### src/rtl/amiga_daug_pkg.sv
// Shared types and constants for the A1000 daughterboard DRAM controller.
// Holds the FSM state encoding, _CAS bit positions and the row/column address split.
package amiga_daug_pkg;

    typedef enum logic [2:0] {
        ST_IDLE = 3'd0,
        ST_ROW  = 3'd1,
        ST_COL  = 3'd2,
        ST_HOLD = 3'd3,
        ST_PRE  = 3'd4,
        ST_RCAS = 3'd5,
        ST_RRAS = 3'd6
    } state_t;

    localparam int CAS_B0_LO = 0;
    localparam int CAS_B0_HI = 1;
    localparam int CAS_B1_LO = 2;
    localparam int CAS_B1_HI = 3;

    localparam int ROW_LSB = 1;
    localparam int ROW_MSB = 8;
    localparam int COL_LSB = 9;
    localparam int COL_MSB = 16;

    // Only the addressed bank sees the data strobes; the other bank stays deselected.
    function automatic logic [3:0] cas_pattern(input logic bank, input logic uds_n,
                                               input logic lds_n);
        logic [3:0] p;
        p = 4'hF;
        if (bank) begin
            p[CAS_B1_HI] = uds_n;
            p[CAS_B1_LO] = lds_n;
        end else begin
            p[CAS_B0_HI] = uds_n;
            p[CAS_B0_LO] = lds_n;
        end
        return p;
    endfunction

endpackage

### src/rtl/amiga_daug_refresh_timer.sv
// Free-running refresh interval counter with a sticky request flag.
// The request is also raised during the wrap clock itself so a same-edge bus request loses.
module amiga_daug_refresh_timer #(
    parameter int REF_DIV = 110
) (
    input  logic i_clk,
    input  logic i_rst_n,
    input  logic i_clr,
    output logic o_req
);

    localparam int CW = $clog2(REF_DIV);

    logic [CW-1:0] r_cnt;
    logic          r_pending;
    logic          w_wrap;

    assign w_wrap = (r_cnt == CW'(REF_DIV - 1));

    always_ff @(posedge i_clk or negedge i_rst_n) begin
        if (!i_rst_n) begin
            r_cnt     <= '0;
            r_pending <= 1'b0;
        end else begin
            r_cnt     <= w_wrap ? '0 : r_cnt + 1'b1;
            r_pending <= w_wrap | (r_pending & ~i_clr);
        end
    end

    assign o_req = r_pending | w_wrap;

endmodule

### src/rtl/amiga_daug_dram_ctrl.sv
// DRAM timing controller for the A1000 daughterboard WOM: row/col mux, _RAS/_CAS,
// early write, buffer enables, _DTACK, CBR refresh and the write-protect latch.
module amiga_daug_dram_ctrl
    import amiga_daug_pkg::*;
#(
    parameter int T_RCD   = 2,
    parameter int T_RP    = 2,
    parameter int T_REF   = 2,
    parameter int REF_DIV = 110
) (
    input  logic        i_clk,
    input  logic        i_rst_n,
    input  logic        i_sel,
    input  logic        i_as_n,
    input  logic        i_uds_n,
    input  logic        i_lds_n,
    input  logic        i_prw,
    input  logic [17:1] i_a,
    input  logic        i_wp_set,
    output logic [7:0]  o_ma,
    output logic        o_ras_n,
    output logic [3:0]  o_cas_n,
    output logic        o_we_n,
    output logic        o_cdr_n,
    output logic        o_cdw_n,
    output logic        o_dtack_n,
    output logic        o_wpro,
    output logic [2:0]  o_dbg_state
);

    state_t      r_state, w_state;
    logic [2:0]  r_cnt, w_cnt;
    logic [7:0]  r_ma, w_ma;
    logic        r_ras_n, w_ras_n;
    logic [3:0]  r_cas_n, w_cas_n;
    logic        r_we_n, w_we_n;
    logic        r_cdr_n, w_cdr_n;
    logic        r_cdw_n, w_cdw_n;
    logic        r_dtack_n, w_dtack_n;
    logic        r_read, w_read;
    logic        r_wr_blk, w_wr_blk;
    logic        r_wpro;
    logic        w_req, w_ref_req, w_ref_clr;

    amiga_daug_refresh_timer #(.REF_DIV(REF_DIV)) u_refresh (
        .i_clk   (i_clk),
        .i_rst_n (i_rst_n),
        .i_clr   (w_ref_clr),
        .o_req   (w_ref_req)
    );

    assign w_req = i_sel & ~i_as_n & (~i_uds_n | ~i_lds_n);

    always_comb begin
        w_state   = r_state;
        w_cnt     = r_cnt;
        w_ma      = r_ma;
        w_ras_n   = r_ras_n;
        w_cas_n   = r_cas_n;
        w_we_n    = r_we_n;
        w_cdr_n   = r_cdr_n;
        w_cdw_n   = r_cdw_n;
        w_dtack_n = r_dtack_n;
        w_read    = r_read;
        w_wr_blk  = r_wr_blk;
        w_ref_clr = 1'b0;
        case (r_state)
            ST_IDLE: begin
                if (w_ref_req) begin
                    w_state = ST_RCAS;
                    w_cas_n = 4'h0;
                end else if (w_req) begin
                    w_state  = ST_ROW;
                    w_cnt    = '0;
                    w_ma     = i_a[ROW_MSB:ROW_LSB];
                    w_ras_n  = 1'b0;
                    w_read   = i_prw;
                    // Protection is frozen for the whole cycle at request time.
                    w_wr_blk = ~i_prw & r_wpro;
                    if (!i_prw) begin
                        w_cdw_n = 1'b0;
                        w_we_n  = r_wpro;
                    end
                end
            end
            ST_ROW: begin
                if (i_as_n) begin
                    w_state = ST_PRE;
                    w_cnt   = '0;
                    w_ras_n = 1'b1;
                    w_we_n  = 1'b1;
                    w_cdw_n = 1'b1;
                end else if (r_cnt == 3'(T_RCD - 1)) begin
                    w_state   = ST_COL;
                    w_ma      = i_a[COL_MSB:COL_LSB];
                    w_dtack_n = 1'b0;
                    w_cdr_n   = ~r_read;
                    if (!r_wr_blk) begin
                        w_cas_n = cas_pattern(i_a[17], i_uds_n, i_lds_n);
                    end
                end else begin
                    w_cnt = r_cnt + 3'd1;
                end
            end
            ST_COL: begin
                w_state = ST_HOLD;
            end
            ST_HOLD: begin
                if (i_as_n) begin
                    w_state   = ST_PRE;
                    w_cnt     = '0;
                    w_ras_n   = 1'b1;
                    w_cas_n   = 4'hF;
                    w_we_n    = 1'b1;
                    w_cdr_n   = 1'b1;
                    w_cdw_n   = 1'b1;
                    w_dtack_n = 1'b1;
                end else begin
                    w_cdr_n = ~r_read;
                end
            end
            ST_PRE: begin
                if (r_cnt == 3'(T_RP - 1)) begin
                    w_state = ST_IDLE;
                end else begin
                    w_cnt = r_cnt + 3'd1;
                end
            end
            ST_RCAS: begin
                w_state = ST_RRAS;
                w_cnt   = '0;
                w_ras_n = 1'b0;
            end
            ST_RRAS: begin
                if (r_cnt == 3'(T_REF - 1)) begin
                    w_state   = ST_PRE;
                    w_cnt     = '0;
                    w_ras_n   = 1'b1;
                    w_cas_n   = 4'hF;
                    w_ref_clr = 1'b1;
                end else begin
                    w_cnt = r_cnt + 3'd1;
                end
            end
            default: w_state = ST_IDLE;
        endcase
    end

    always_ff @(posedge i_clk or negedge i_rst_n) begin
        if (!i_rst_n) begin
            r_state   <= ST_IDLE;
            r_cnt     <= '0;
            r_ma      <= '0;
            r_ras_n   <= 1'b1;
            r_cas_n   <= 4'hF;
            r_we_n    <= 1'b1;
            r_cdr_n   <= 1'b1;
            r_cdw_n   <= 1'b1;
            r_dtack_n <= 1'b1;
            r_read    <= 1'b1;
            r_wr_blk  <= 1'b0;
            r_wpro    <= 1'b0;
        end else begin
            r_state   <= w_state;
            r_cnt     <= w_cnt;
            r_ma      <= w_ma;
            r_ras_n   <= w_ras_n;
            r_cas_n   <= w_cas_n;
            r_we_n    <= w_we_n;
            r_cdr_n   <= w_cdr_n;
            r_cdw_n   <= w_cdw_n;
            r_dtack_n <= w_dtack_n;
            r_read    <= w_read;
            r_wr_blk  <= w_wr_blk;
            r_wpro    <= r_wpro | i_wp_set;
        end
    end

    assign o_ma        = r_ma;
    assign o_ras_n     = r_ras_n;
    assign o_cas_n     = r_cas_n;
    assign o_we_n      = r_we_n;
    assign o_cdr_n     = r_cdr_n;
    assign o_cdw_n     = r_cdw_n;
    assign o_dtack_n   = r_dtack_n;
    assign o_wpro      = r_wpro;
    assign o_dbg_state = r_state;

endmodule

### config.mk
export PLATFORM = ihp-sg13g2
export DESIGN_NAME = amiga_daug_dram_ctrl
export DESIGN_NICKNAME = d
export VERILOG_FILES = /design/src/rtl/amiga_daug_pkg.sv /design/src/rtl/amiga_daug_refresh_timer.sv /design/src/rtl/amiga_daug_dram_ctrl.sv
export SDC_FILE = /design/constraint.sdc
export NUM_CORES = 1
export LEC_CHECK = 0
export BUFFER_PORTS_ARGS = -buffer_cell sg13g2_buf_4
export CORE_MARGIN = 18
export CORE_UTILIZATION = 50
export DETAILED_ROUTE_END_ITERATION = 6
export PLACE_DENSITY = 0.76
export SYNTH_ARGS = -nofsm -noshare
export SYNTH_HDL_FRONTEND = slang
export SYNTH_SLANG_ARGS = --single-unit
### constraint.sdc
create_clock -name i_clk -period 2.6 [get_ports i_clk]
set_input_delay 0.52 -clock i_clk [delete_from_list [all_inputs] [get_ports i_clk]]
set_output_delay 0.52 -clock i_clk [all_outputs]
set_load 0.02 [all_outputs]
==> flow_summary.yaml <==
timing:
  skew_ps: 7.44
  slew_violations: 0
  fin_ws_ps: 1020
  whs_ps: 299
  slew_headroom_pct: 78.0
  period_needed_ps: 1580
  setup_tns_ps: 0
  final-setup-viol-count: 0
  drv_fanout: 0
  rsz0062_at_grt: "false"
  fin_crit_sh_pct: 60.7
  clock.fmax_mhz: 633
  hold_violations: 0
  worstMarginPinSlew_ps: 553
route:
  wirelength_mm: 6.04
  wl_metal4_um: 93
  metal2_length_mm: 3.12
  first_iter_violations: 54
  vias_per_cell: 5.89
  ant_nets: 0
  routedWlPerCell_um: 23.4
  drc: 0
  dr.pass1.iters: 4
  vias: 1520
  wl_metal3_mm: 2.82
power_and_ir_drop:
  pwr-share-comb_pct: 38.4
  p_leak_nw: 171
  power_density_nw_per_um2: 493
  p_sw_uw: 579
  seqPwrFrac_pct: 48.7
  switching_share_pct: 28.3
  p_clk_share_pct: 13.0
  ir_drop_mv: 4.19
  finalPower_mw: 2.04
  internal_power_mw: 1.46
floorplan:
  die_y_um: 117
  io_pins: 46
  core_area_um2: 6440
  start_util_pct: 51.5
  die_w_um: 117
  taps: 0
  dieArea_um2: 13800
  rows: 21
place:
  hpwlAfterDp_mm: 4.66
  place_area_um2: 3980
  numPortBuffers: 45
  place_ws_ps: 789
  dp_cells: 243
  place_congestion: 0.477
setup_path:
  worstPathCellList: "buf_4 -> nand2b_1 -> nor3_2 -> a21oi_2 -> nor4_2 -> mux2_1"
  end_kind: "flop"
  crit_path_top_delay_cell: "nor4_2"
  max_stage_delay_ps: 480
  cp_num_buf_inv: 1
  crit_family: "simple AND/OR/NAND/NOR gates"
  worstPathArrival_ps: 1680
  cp_data_required_time_ps: 2700
  start_kind: "primary input"
  path_max_fanout: 8
  worst-setup-path-type: "in -> reg"
cts:
  cts.htree.levels: 3
  clock_latency_ps: 220
  cts_made_buffers: 9
  root_buffer: "buf_4"
  path_clk_slew_ps: 40
  ctsHoldBuffers: 0
  tritoncts: "done"
  post-cts-setup-buffers: 0
  clkSinkCount: 34
  cts.path.max_buffers: 2
  cts-resized-gates: 0
finish:
  post-route-cell-area_um2: 4140
  diodes: 0
  drive_gt1_share_pct: 22.5
  nets: 279
  final_cell_mix: "54 x buf_4, 34 x dfrbpq_1, 23 x inv_1"
  final_cells: 258
  fin_util_pct: 64.3
  area_growth_pct: 25.0
  layout_commonest_cell: "buf_4"
yosys:
  yosys.area.top_type: "dfrbpq_1"
  yosys_warnings: 1
  yosysTopAreaCellShare_pct: 50.3
  ys_seq_area_share_pct: 50.3
  synth_cells: 194
  synthTopCellsByArea: "dfrbpq_1 50%, mux2_1 12%, o21ai_1 5.5%, a21oi_1 4.1%, nand2_1 3.1%"
  ys_types: 29
  syn-num-nets: 219
  syn_area_per_cell_um2: 17.1
  syn_area_um2: 3310
  ys_ff_latch: 34
grt:
  antenna_found_initial: 0
  grt_overflow_total: 0
  first_global_vias: 1665
  grt_pass1_wl_mm: 10.2
  grtUsageTotal_pct: 6.54
  grt_max_degree: 9
hold_path:
  hold_class: "reg -> reg"
run:
  cap_viol_max_count: 0
run_status:
  status: "finished clean"
==> power by group through the flow <==
stage	Clock, mW	Sequential, mW	Combinational (mW)
floorplan	0	1.02	0.484
global placement	0	1.00	0.777
detailed placement	0	1.00	0.782
CTS	0.270	0.995	0.788
global route	0.295	1.01	0.854
finish	0.265	0.994	0.783
==> registers in the layout, summed over array words and instances, names as in the netlist <==
signal               flops
o_ras_n                  1
u_refresh.r_cnt          7
o_cdw_n                  1
o_cdr_n                  1
o_dtack_n                1
o_we_n                   1
o_cas_n                  4
u_refresh.r_pending      1
r_cnt                    3
r_wr_blk                 1
o_dbg_state              3
r_read                   1
o_ma                     8
o_wpro                   1
==> cell type report <==
| class | count | area (um2) |
|---|---|---|
| inverter | 17 | 92.5 |
| sequential | 34 | 1670 |
| fill | 325 | 2300 |
| multi-input combinational | 136 | 1490 |
| clock buffer | 9 | 131 |
| clock inverter | 6 | 32.7 |
| timing repair buffer | 56 | 733 |
==> metal layers <==
layer | share of wire [%] | GRT usage (%) | vias up
Metal1 | - | - | 817
Metal2 | 52 | 16.4 | 677
Metal3 | 47 | 10.6 | 26
Metal4 | 1.5 | 0 | 0
Metal5 | 0 | 0 | -
==> cell families after synthesis <==
group / Yosys count / share of synthesized area (%)
xor gates and xnor gates: 3 / 1.31
and+or+nand+nor: 67 / 18.6
buffers and inverters: 24 / 4.82
muxes: 22 / 12.0
AOI/OAI and AO/OA: 44 / 13.0
DFF: 34 / 50.3
==> worst min-delay path: stages, from the launching register on <==
cell      delay (ps)
dfrbpq_1         180
nand2_1           40
o21ai_1           40
==> final timing paths <==
check / startpoint / to / slack [ps] / cells past startpoint
worst max-delay path: i_as_n / o_ma[6]$_DFFE_PN0P_ / 1020 / 6
worst min-delay path: o_cdr_n$_DFFE_PN1P_ / o_cdr_n$_DFFE_PN1P_ / 300 / 2
worst max register to register: o_dbg_state[0]$_DFFE_PN0P_ / o_ma[6]$_DFFE_PN0P_ / 1120 / 5
worst min register to register: o_cdr_n$_DFFE_PN1P_ / o_cdr_n$_DFFE_PN1P_ / 300 / 2
max in group asynchronous: i_rst_n / u_refresh.r_cnt[3]$_DFF_PN0_ / 1620 / 3
min in group asynchronous: i_rst_n / o_cas_n[0]$_DFFE_PN1P_ / 480 / 1
==> cell usage after synthesis <==
master and number:
nor3_1 7, nor2b_1 8, nand4_1 1, nand2_1 14
nor2_1 8, buf_2 1, and2_1 6, nand3b_1 2
mux2_1 22, nand3_1 3, nor4_2 1, xor2_1 1
buf_4 2, inv_1 17, dfrbpq_1 34, and4_1 1
a221oi_1 2, and3_1 1, xnor2_1 2, a21o_1 2
nor3_2 2, a21oi_1 15, buf_1 4, nor4_1 1
or2_1 2, a22oi_1 4, o21ai_1 20, nand2b_1 10
a21oi_2 1
Power figures use the tool's default switching activity.
